`src/rtl/fpu_pkg.sv`:
```
// Shared FPU datapath definitions: controller state encoding and counter sizing.
package fpu_pkg;

  // Sequencer states; encodings are fixed so existing decode logic keeps working.
  typedef enum logic [1:0] {
    IDLE = 2'b00,
    RUN  = 2'b01,
    FIN  = 2'b10
  } state_t;

  // Supported operand widths for the bit-serial adder.
  localparam int unsigned N_MIN = 2;
  localparam int unsigned N_MAX = 64;

  // Bits needed to count 0..v-1; never less than one bit.
  function automatic int unsigned clog2(input int unsigned v);
    int unsigned r;
    r = 0;
    for (int unsigned p = 1; p < v; p = p << 1) begin
      r = r + 1;
    end
    if (r == 0) begin
      r = 1;
    end
    return r;
  endfunction

endpackage

```
`src/rtl/serial_add_ctrl_fa.sv`:
```
// Single-bit full-adder cell shared by the bit-serial add/subtract sequencer.
module FA (
  input  logic a,
  input  logic b,
  input  logic ci,
  output logic s,
  output logic co
);

  // Sum and carry of one bit position.
  always_comb begin
    s  = a ^ b ^ ci;
    co = (a & b) | (ci & (a ^ b));
  end

endmodule

```
`src/rtl/serial_add_ctrl.sv`:
```
// Bit-serial add/subtract sequencer: one FA cell walks an N-bit operand pair
// LSB first, then publishes sum, carry-out and signed overflow.
module serial_add_ctrl
  import fpu_pkg::*;
#(
  parameter int unsigned N = 24
) (
  input  logic         clk,
  input  logic         rst_n,
  input  logic         START,
  input  logic         SUB,
  input  logic         ABORT,
  input  logic [N-1:0] A,
  input  logic [N-1:0] B,
  output logic         BUSY,
  output logic         DONE,
  output logic [N-1:0] S,
  output logic         COUT,
  output logic         OVF
);

  localparam int unsigned   CW       = clog2(N);
  localparam logic [CW-1:0] CNT_LAST = CW'(N - 1);

  state_t state_q, state_d;

  logic [N-1:0]  sa_q;
  logic [N-1:0]  sb_q;
  logic [N-1:0]  sh_q;
  logic          c_q;
  logic [CW-1:0] cnt_q;
  logic          cin_msb_q;

  logic [N-1:0]  s_q;
  logic          cout_q;
  logic          ovf_q;

  logic          fa_sum;
  logic          fa_carry;
  logic          last_step;

  assign last_step = (cnt_q == CNT_LAST);

  FA u_fa (
    .a  (sa_q[0]),
    .b  (sb_q[0]),
    .ci (c_q),
    .s  (fa_sum),
    .co (fa_carry)
  );

  // State register.
  always_ff @(posedge clk or negedge rst_n) begin
    if (!rst_n) begin
      state_q <= IDLE;
    end else begin
      state_q <= state_d;
    end
  end

  // Next-state: START only counts in IDLE, ABORT only outside IDLE.
  always_comb begin
    state_d = state_q;
    unique case (state_q)
      IDLE: begin
        if (START) begin
          state_d = RUN;
        end
      end
      RUN: begin
        if (ABORT) begin
          state_d = IDLE;
        end else if (last_step) begin
          state_d = FIN;
        end
      end
      FIN: begin
        state_d = IDLE;
      end
      default: begin
        state_d = IDLE;
      end
    endcase
  end

  // Status outputs decoded from the state register only.
  always_comb begin
    BUSY = (state_q != IDLE);
    DONE = (state_q == FIN);
  end

  // Operand load in IDLE and one bit-step per cycle in RUN.
  always_ff @(posedge clk or negedge rst_n) begin
    if (!rst_n) begin
      sa_q      <= '0;
      sb_q      <= '0;
      sh_q      <= '0;
      c_q       <= 1'b0;
      cnt_q     <= '0;
      cin_msb_q <= 1'b0;
    end else begin
      unique case (state_q)
        IDLE: begin
          if (START) begin
            // Subtraction is A + ~B + 1: invert B and seed the carry with SUB.
            sa_q  <= A;
            sb_q  <= B ^ {N{SUB}};
            c_q   <= SUB;
            cnt_q <= '0;
            sh_q  <= '0;
          end
        end
        RUN: begin
          if (!ABORT) begin
            sa_q <= sa_q >> 1;
            sb_q <= sb_q >> 1;
            sh_q <= {fa_sum, sh_q[N-1:1]};
            c_q  <= fa_carry;
            if (last_step) begin
              // Carry entering the MSB position, needed for signed overflow.
              cin_msb_q <= c_q;
            end else begin
              // Holding at N-1 keeps power-of-two widths from wrapping to 0.
              cnt_q <= cnt_q + 1'b1;
            end
          end
        end
        default: begin
        end
      endcase
    end
  end

  // Result registers: updated only when FIN completes without ABORT.
  always_ff @(posedge clk or negedge rst_n) begin
    if (!rst_n) begin
      s_q    <= '0;
      cout_q <= 1'b0;
      ovf_q  <= 1'b0;
    end else if ((state_q == FIN) && !ABORT) begin
      s_q    <= sh_q;
      cout_q <= c_q;
      ovf_q  <= c_q ^ cin_msb_q;
    end
  end

  assign S    = s_q;
  assign COUT = cout_q;
  assign OVF  = ovf_q;

endmodule

```
`config.mk`:
```
export PLATFORM = ihp-sg13g2
export DESIGN_NAME = serial_add_ctrl
export DESIGN_NICKNAME = d
export VERILOG_FILES = /design/src/rtl/fpu_pkg.sv /design/src/rtl/serial_add_ctrl_fa.sv /design/src/rtl/serial_add_ctrl.sv
export SDC_FILE = /design/constraint.sdc
export NUM_CORES = 1
export LEC_CHECK = 0
export BUFFER_PORTS_ARGS = -buffer_cell sg13g2_buf_1
export CORE_UTILIZATION = 30
export CTS_CLUSTER_SIZE = 4
export DETAILED_ROUTE_END_ITERATION = 12
export PLACE_DENSITY_LB_ADDON = 0.15
export SLEW_MARGIN = 40
export SYNTH_ARGS = -nofsm -noshare
export SYNTH_HDL_FRONTEND = slang
export SYNTH_SLANG_ARGS = --single-unit
```
`constraint.sdc`:
```
create_clock -name clk -period 3.6 [get_ports clk]
set_clock_uncertainty 0.15 [all_clocks]
set_input_delay 0.18 -clock clk [delete_from_list [all_inputs] [get_ports clk]]
set_output_delay 0.18 -clock clk [all_outputs]
set_load 0.05 [all_outputs]
```
==> run_results.csv, run 1 <==
group,metric,value,unit
timing,timing.setup.tns,0,ps
timing,worst_pin_slew,385.3,ps
timing,maxSlewHeadroom,84.63,%
floorplan,initial_core_util,30.67,%
drt,vias,3416,
pwr,clockPowerShare,29.3,%
logic_synthesis,synth-main-ff-cell,"dfrbpq_1",
setup_path,cp.required,3620,ps
timing,period_needed,1883,ps
drt,drt_wl_total,15.46,mm
final_layout,diodes,0,
setup_path,arrival,1900,ps
timing,rsz0062_at_grt,"false",
logic_synthesis,netlist_instances,451,
setup_path,path_max_fanout,8,
floorplan,die_y,212.4,um
timing,setup-violations-final,0,
final_layout,n_fill_cell,1979,
global_route,grt-ovfl-total,0,
setup_path,crit_top_cell,"buf_1",
min_path,min_path_type,"input pin to register",
timing,slew_viol_final,0,
clock_network,ctsHtreeMaxLevel,4,
logic_synthesis,synth_area_leaders,"dfrbpq_1 55%, mux2_1 14%, o21ai_1 4.8%, xnor2_1 4.0%, buf_16 2.9%",
floorplan,io_pins,81,
run,maxCapViolCount,0,
logic_synthesis,synth_fp_nets,504,
min_path,min_from,"A[16]",
floorplan,dieWidth,212.4,um
clock_network,cts_root_buf,"buf_8",
drt,drt_iter0_drc,150,
status,failed_checks,"max-fanout violations",
timing,worst_slack,1717,ps
global_route,grt_pass1_vias,3777,
setup_path,crit_path_max_incr_delay,360,ps
logic_synthesis,seq_area_frac_synth,55.49,%
logic_synthesis,syn_avg_cell_area,20.94,sq um
clock_network,postCtsSetupBuffers,0,
clock_network,clk_path_buf_depth,2,
logic_synthesis,synth_top_area_share,55.49,%
timing,fmax,531.1,MHz
final_layout,drive_gt1_share,3.945,%
placed_design,hpwl,12.02,mm
clock_network,cts_buffers,17,
pwr,swShare,18.52,%
floorplan,nWellTaps,0,
pwr,finalPower,3463,uW
floorplan,rows,46,
drt,postRouteAntennaNets,0,
clock_network,clock-sinks,107,
global_route,grt_pass1_wl,24.66,mm
clock_network,postCtsHoldBufs,7,
timing,min_period_over_period,52.31,%
pwr,internal_power,2821,uW
clock_network,clk_latency,300,ps
floorplan,dieArea,45130,sq um
final_layout,regArea,5242,sq um
final_layout,syn_to_final_growth,12.56,%
placed_design,io_buffers,80,
status,status,"finished, violations left",
logic_synthesis,synth-seq-cells,107,
final_layout,multi_input_area,3364,sq um
drt,wl_per_cell,26.52,um
drt,first_pass_iters,4,
clock_network,cts_resized,0,
logic_synthesis,synth.distinct_cells,31,
setup_path,cp-start-kind,"input pin",
setup_path,worst_path_max_delay_cell,"dlygate4sd3_1",
setup_path,crit_type,"input pin to register",
global_route,antenna_found_initial,0,
setup_path,r2r_start,"state_q[0]",
placed_design,place_inst,554,
drt,drc,0,
logic_synthesis,yosysWarnings,1,
placed_design,place.gp.congestion,0.5217,
pwr,switching_power,641.4,uW
setup_path,crit_chain,"dlygate4sd3_1 > buf_1 > nand2b_1 > a21oi_2 > buf_1 > buf_1 > buf_1 > buf_1 > nand3_1 > o21ai_1",
pwr,comb_power_share,12.4,%
global_route,grt_max_degree,17,
pwr,leakage,1.318,uW
setup_path,critPathLaunch,"ABORT",
clock_network,cts_tree,"done",
logic_synthesis,synth_top_area_cell,"dfrbpq_1",
timing,drv_fanout,1,
timing,finalHoldViolCount,0,
final_layout,final_nets,633,
floorplan,core-area,30800,sq um
global_route,grtUsageTotal,4.755,%
placed_design,post-place-ws,1776,ps
setup_path,endpoint_kind,"register",
drt,avgViaCountPerCell,5.859,
logic_synthesis,syn-cell-area,9446,sq um
clock_network,clk_pin_slew_worst_paths,30,ps
pwr,power_density,325.7,nW/um^2
final_layout,stdcell_count,583,
pwr,vdd_drop_max,0.002896,V
pwr,seq_power_share,58.4,%
## worst max-delay path: cells and delay by family
family / cells / cell delay, ps
and+or+nand+nor: 2 / 240
AOI/OAI and AO/OA: 2 / 230
buffers and inverters: 6 / 1230
## flip-flops by register name, summed over array words and instances (netlist names)
register / flops
S: 24
sa_q: 24
sb_q: 24
sh_q: 24
cnt_q: 5
state_q: 2
COUT: 1
OVF: 1
c_q: 1
cin_msb_q: 1
## per-stage QoR
stage / cell area, sq um / hold WS (ps) / util [%]
floorplan: 9446 / 96.14 / -
global placement: 9742 / 124.5 / 31.63
detailed placement: 9742 / 126.9 / 31.63
CTS: 10630 / 0.04474 / 34.52
global route: 10630 / 3.990 / 34.52
finish: 10630 / 15.70 / 34.52
## power groups by stage
stage / combinational, uW / clock, uW / sequential, uW
after floorplan: 380 / 0 / 2020
after global placement: 425 / 0 / 2040
after detailed placement: 429 / 0 / 2040
after CTS: 438 / 1040 / 2020
after global routing: 487 / 1080 / 2040
final: 429 / 1010 / 2020
## placed cells by master, fill, tap and decap left out
cell type      Yosys  final
a21o_1             6      6
a21oi_1           25     25
a21oi_2            1      1
a221oi_1           1      1
and2_1             1      1
buf_1              1    137
buf_16             6     16
buf_8              9      1
dfrbpq_1         107    107
dlygate4sd3_1      0      7
inv_1             26     31
mux2_1            73     73
nand2_1           28     28
nand2_2            1      1
nand2b_1           3      3
nand2b_2           1      1
nand3_1           26     26
nand3b_1           1      1
nor2_1            28     28
nor2b_1            1      1
nor2b_2            2      2
nor3_1             2      2
nor4_1             2      2
nor4_2             1      1
o21ai_1           50     50
or2_1              1      1
or3_1              2      2
or4_1              1      1
xnor2_1           26     26
xor2_1             1      1
## Yosys cell counts, types with 6 or more instances
cell type  count
nand2_1       28
buf_16         6
nand3_1       26
dfrbpq_1     107
buf_2         10
inv_1         26
buf_8          9
xnor2_1       26
nor2_1        28
a21oi_1       25
o21ai_1       50
mux2_1        73
a21o_1         6
buf_4          8
## per-layer routing
metal	share of wire, %	vias to the layer above	track usage, %	wire length, um
Metal4	0.52	0	0	81
Metal2	52	1522	10.92	8012
Metal5	0	-	0	0
Metal3	48	16	8.323	7368
Metal1	-	1878	-	-
## area by class of cell
class	count	area share (%)
flip-flops and latches	107	49.30
inverters	26	1.331
clock buffers	17	7.048
repair buffers	144	10.43
multi-input cells	284	31.64
clock inverters	5	0.2560
## logic make-up (layout without fill, tap and decap cells)
| kind of cell | after synthesis | in the layout | synth area share (%) |
|---|---|---|---|
| AO/OA/AOI/OAI | 83 | 83 | 8.317 |
| XOR/XNOR | 27 | 27 | 4.149 |
| buffers and inverters | 60 | 192 | 8.894 |
| flip-flops | 107 | 107 | 55.49 |
| multiplexers | 73 | 73 | 14.02 |
| AND/OR/NAND/NOR | 101 | 101 | 9.124 |
## final timing paths
| path | end | slack [ps] | cells past startpoint |
|---|---|---|---|
| setup / recovery | sh_q[6] | 1720 | 10 |
| hold / removal | sa_q[16] | 20 | 3 |
| max in group asynchronous | sh_q[13] | 2350 | 5 |
| setup reg to reg | sh_q[6] | 1850 | 8 |
| min in group asynchronous | sb_q[20] | 40 | 1 |
| hold reg to reg | sb_q[1] | 130 | 2 |
(Power assumes the default switching activity.)
==> inputs of run 2 (changes only) <==
==> constraint.sdc (replaced) <==
create_clock -name clk -period 1.7 [get_ports clk]
set_clock_uncertainty 0.15 [all_clocks]
set_input_delay 0.085 -clock clk [delete_from_list [all_inputs] [get_ports clk]]
set_output_delay 0.085 -clock clk [all_outputs]
set_load 0.05 [all_outputs]
==> run 2 against run 1 <==
Net effect:
- the run still ends with max-fanout violations unresolved
- core utilization rose by 3.0 points
- register-to-register slack worse by 1600 ps
- total power increased by 120%
- combinational power up 140%
- sequential share of layout area fell by 3.9 points
==> run_results.csv, run 2 (synthesis results as in run 1) <==
group,metric,value,unit
drt,vias,3627,
global_route,use_metal2,11.31,%
run,maxCapViolCount,0,
setup_path,arrival,1440,ps
setup_path,cp_num_cells,4,
drt,wl_per_cell,25.19,um
clock_network,clk_latency,300,ps
timing,period_needed,1411,ps
setup_path,cp_top_family,"simple AND/OR/NAND/NOR gates",
global_route,grt-ovfl-total,0,
placed_design,io_buffers,80,
floorplan,core-area,30800,sq um
timing,setup-violations-final,0,
final_layout,diodes,0,
global_route,grt_max_degree,17,
min_path,min_path_type,"input pin to register",
global_route,use_metal4,0,%
placed_design,hpwl,12.32,mm
timing,maxSlewHeadroom,85.84,%
timing,min_period_over_period,83.01,%
global_route,grtUsageTotal,4.966,%
setup_path,cp-start-kind,"register",
final_layout,drive_gt1_share,5.901,%
clock_network,clk_path_buf_depth,2,
clock_network,cts_resized,0,
floorplan,io_pins,81,
drt,avgViaCountPerCell,5.632,
pwr,power_density,645.0,nW/um^2
min_path,hold_depth,4,
global_route,gr-max-usage-layer,"Metal2",
final_layout,syn_to_final_growth,22.28,%
final_layout,final_common_cell,"buf_1",
timing,worst_pin_slew,355.1,ps
setup_path,r2r_cells,4,
pwr,vdd_drop_max,0.005501,V
setup_path,path_max_fanout,8,
global_route,grt_pass1_vias,4030,
drt,postRouteAntennaNets,0,
clock_network,postCtsHoldBufs,50,
floorplan,dieWidth,212.4,um
status,status,"finished, violations left",
final_layout,layout_common_cells,"140 x buf_1, 107 x dfrbpq_1, 73 x mux2_1",
clock_network,postCtsSetupBuffers,0,
timing,rsz0062_at_grt,"false",
placed_design,place.gp.congestion,0.5163,
floorplan,die_y,212.4,um
global_route,grt_pass1_wl,25.63,mm
setup_path,cp.required,1730,ps
clock_network,cts_tree,"done",
timing,timing.setup.tns,0,ps
status,failed_checks,"max-fanout violations",
setup_path,worst_path_max_delay_cell,"nor2b_1",
setup_path,crit_type,"register to register",
setup_path,endpoint_kind,"register",
setup_path,crit_path_max_incr_delay,330,ps
placed_design,place_inst,572,
floorplan,dieArea,45130,sq um
floorplan,rows,46,
setup_path,crit_chain,"nor2b_2 > nor2b_1 > buf_2 > mux2_1",
timing,drv_fanout,1,
final_layout,final_nets,694,
floorplan,nWellTaps,0,
pwr,leakage,1.278,uW
clock_network,clk_pin_slew_worst_paths,30,ps
clock_network,ctsHtreeMaxLevel,4,
drt,first_pass_iters,4,
final_layout,stdcell_count,644,
floorplan,initial_core_util,30.67,%
drt,drt_iter0_drc,129,
drt,drc,0,
timing,finalHoldViolCount,0,
global_route,antenna_found_initial,0,
drt,drt_wl_total,16.22,mm
global_route,grt_use_metal3,8.766,%
clock_network,clock-sinks,107,
clock_network,cts_buffers,17,
clock_network,cts_root_buf,"buf_8",
final_layout,n_fill_cell,1923,
timing,fmax,708.6,MHz
setup_path,timing.critical_path.buf_inv,1,
timing,slew_viol_final,0,
## run 2: cell types whose count changed in the layout (fill, tap and decap cells not counted), sizes merged
cell / delta
dlygate4sd3: +43
buf: +18
## run 2: per-layer routing
layer | up-vias | routed length (um) | part of all wire (%)
Metal5 | - | 0 | 0
Metal4 | 0 | 59 | 0.36
Metal3 | 8 | 7737 | 48
Metal2 | 1619 | 8424 | 52
Metal1 | 2000 | - | -
## run 2: tightest hold or removal path: cells and delay by family
kind	cells	cell delay (ps)
XOR/XNOR	1	110
AND/OR/NAND/NOR	1	40
buffers and inverters	1	140
AO/OA/AOI/OAI	1	70
## run 2: layout make-up
type | instances | area [sq um] | area share, %
Multi-Input combinational cell | 284 | 3364 | 29.12
Inverter | 26 | 141.5 | 1.225
Sequential cell | 107 | 5242 | 45.38
Timing Repair Buffer | 205 | 2027 | 17.55
Clock buffer | 17 | 749.3 | 6.488
Clock inverter | 5 | 27.22 | 0.2356
## run 2: metrics by stage
| step | area, sq um | hold WS, ps | power (uW) | utilization, % | worst slack, ps |
|---|---|---|---|---|---|
| detailed placement | 9957 | 127.7 | 5284 | 32.33 | 266.2 |
| CTS | 11550 | 27.20 | 7519 | 37.50 | 272.9 |
| floorplan | 9446 | 1.140 | 5093 | - | 414.9 |
| finish | 11550 | 33.32 | 7450 | 37.50 | 288.8 |
| global placement | 9957 | 122.3 | 5263 | 32.33 | 278.7 |
| global route | 11550 | 45.11 | 7746 | 37.50 | 162.9 |
## run 2: where the power goes
part	internal (uW)	switching [uW]
Clock	1420	726
Sequential	4090	197
Combinational	557	458
## run 2: path summary, 6_finish.rpt
check / startpoint / endpoint / slack, ps
max reg2reg: state_q[1] / S[5] / 290
max in group asynchronous: rst_n / c_q / 940
min in group asynchronous: rst_n / S[7] / 80
max: state_q[1] / S[5] / 290
min: SUB / sb_q[23] / 30
min reg2reg: sb_q[1] / sb_q[1] / 130
==> inputs of run 3 (changes only) <==
==> constraint.sdc (replaced) <==
create_clock -name clk -period 1.21 [get_ports clk]
set_clock_uncertainty 0.15 [all_clocks]
set_input_delay 0.0605 -clock clk [delete_from_list [all_inputs] [get_ports clk]]
set_output_delay 0.0605 -clock clk [all_outputs]
set_load 0.05 [all_outputs]
==> run 3 against run 2 <==
Net effect:
- the run still ends with max-fanout violations unresolved
- critical endpoint is now sa_q[12]
- cell count rose by 3.3%
- total power rose by 42%
- non-clock buffer count rose by 21
- largest cell class unchanged
- worst hold slack improved by 26 ps
- clock power rose by 40%
- setup slack got worse by 240 ps
- sequential power rose by 41%
==> run_results.csv, run 3 (synthesis results as in run 1) <==
group,metric,value,unit
clock_network,cts_root_buf,"buf_8",
timing,setup-violations-final,0,
final_layout,stdcell_count,665,
global_route,grt_pass1_wl,26.14,mm
final_layout,diodes,0,
final_layout,n_fill_cell,1884,
setup_path,crit_type,"input pin to register",
drt,drt_wl_total,16.02,mm
final_layout,final_common_cell,"buf_1",
timing,fin_hold_ws,59.55,ps
setup_path,path_max_fanout,8,
final_layout,final_cell_area,12070,sq um
global_route,grt-ovfl-total,0,
clock_network,cts_tree,"done",
floorplan,dieWidth,212.4,um
placed_design,place_inst,589,
min_path,min_path_type,"input pin to register",
status,failed_checks,"max-fanout violations",
setup_path,arrival,1190,ps
pwr,internal_power,8651,uW
drt,wl_per_cell,24.09,um
clock_network,clk_pin_slew_worst_paths,30,ps
final_layout,layout_common_cells,"126 x buf_1, 105 x dfrbpq_1, 73 x mux2_1",
timing,finalHoldViolCount,0,
clock_network,ctsHtreeMaxLevel,4,
status,status,"finished, violations left",
setup_path,reg2reg_slack,60,ps
global_route,grtUsageTotal,5.042,%
floorplan,die_y,212.4,um
drt,postRouteAntennaNets,0,
placed_design,io_buffers,80,
pwr,vdd_drop_max,0.007626,V
timing,period_needed,1158,ps
setup_path,cp.required,1240,ps
placed_design,place_area,10420,sq um
final_layout,regArea,5245,sq um
clock_network,clk_latency,300,ps
timing,slew_viol_final,0,
timing,min_period_over_period,95.73,%
floorplan,rows,46,
global_route,antenna_found_initial,0,
timing,maxSlewHeadroom,89.87,%
final_layout,multi_input_area,3369,sq um
drt,drc,0,
pwr,seq_power_share,56.8,%
pwr,comb_power_share,14.8,%
pwr,power_density,878.1,nW/um^2
drt,avgViaCountPerCell,5.447,
floorplan,io_pins,81,
clock_network,cts_buffers,17,
final_layout,final_nets,715,
final_layout,drive_gt1_share,11.28,%
setup_path,cp-start-kind,"input pin",
drt,vias,3622,
pwr,swShare,18.40,%
global_route,grt_max_degree,17,
clock_network,clock-sinks,107,
placed_design,place.gp.congestion,0.5175,
floorplan,nWellTaps,0,
placed_design,hpwl,12.23,mm
floorplan,core-area,30800,sq um
setup_path,endpoint_kind,"register",
pwr,switching_power,1951,uW
timing,fmax,863.3,MHz
timing,rsz0062_at_grt,"false",
run,maxCapViolCount,0,
drt,drt_iter0_drc,93,
pwr,leakage,1.262,uW
floorplan,dieArea,45130,sq um
clock_network,clk_path_buf_depth,2,
drt,first_pass_iters,4,
final_layout,syn_to_final_growth,27.83,%
pwr,clockPowerShare,28.3,%
timing,drv_fanout,1,
timing,worst_pin_slew,254.0,ps
global_route,grt_pass1_vias,4021,
floorplan,initial_core_util,30.67,%
-- run 3: cell count changes in the layout (fill, tap and decap cells not counted), moves of 2 or more --
cell and change:
dfrbpq_1 -2, buf_4 +7, dfrbpq_2 +2, buf_1 -14, dlygate4sd3_1 +2, buf_2 +9, buf_8 +17
-- run 3: power groups by stage --
stage	Combinational (uW)	Clock, uW	Sequential (uW)
global route	1750	3200	6100
detailed placement	1470	0	6080
CTS	1590	3080	6040
finish	1570	3000	6030
global placement	1450	0	6070
floorplan	1130	0	6020
-- run 3: layer usage --
layer	wire [um]	GRT usage [%]	share of wire, %
Metal5	0	0	0
Metal4	44	0	0.27
Metal3	7315	8.438	46
Metal2	8662	12.08	54
-- run 3: repair_timing --
action,4_1_cts,5_1_grt
hold endpoints to repair,53,0
setup buffers,0,2
setup endpoints to repair,12,39
gates resized for setup,3,4
pin swaps,0,1
hold buffers,52,0
-- run 3: final cells by class --
type                    count  share of cell area (%)
multi-input cells         284                   27.90
flip-flops and latches    107                   43.44
clock inverters             5                  0.2254
inverters                  26                   1.172
clock buffers              17                   6.206
repair buffers            226                   21.05
-- run 3: critical path, cell delays in order --
cell	delay, ps
dlygate4sd3_1	360
buf_1	90
nand2b_1	110
a21oi_2	130
buf_8	110
buf_2	150
mux2_1	180
-- run 3: path summary, 6_finish.rpt --
| check | start | to | cells past startpoint |
|---|---|---|---|
| worst min-delay path | START | sa_q[18] | 5 |
| worst max-delay path | ABORT | sa_q[12] | 7 |
| worst max register to register | state_q[0] | sa_q[12] | 5 |
| worst min register to register | sb_q[19] | sb_q[19] | 2 |
| min in group asynchronous | rst_n | sh_q[21] | 2 |
| max in group asynchronous | rst_n | sb_q[15] | 4 |
-- run 3: metrics by stage --
stage / TNS (ps) / utilization [%] / setup slack, ps / total power [uW]
floorplan: -900.6 / - / -50.60 / 7155
global placement: 0 / 33.83 / 18.82 / 7521
detailed placement: -8.378 / 33.83 / -8.378 / 7552
CTS: 0 / 39.12 / 16.32 / 10710
global route: 0 / 39.21 / 2.194 / 11040
finish: 0 / 39.21 / 51.66 / 10600
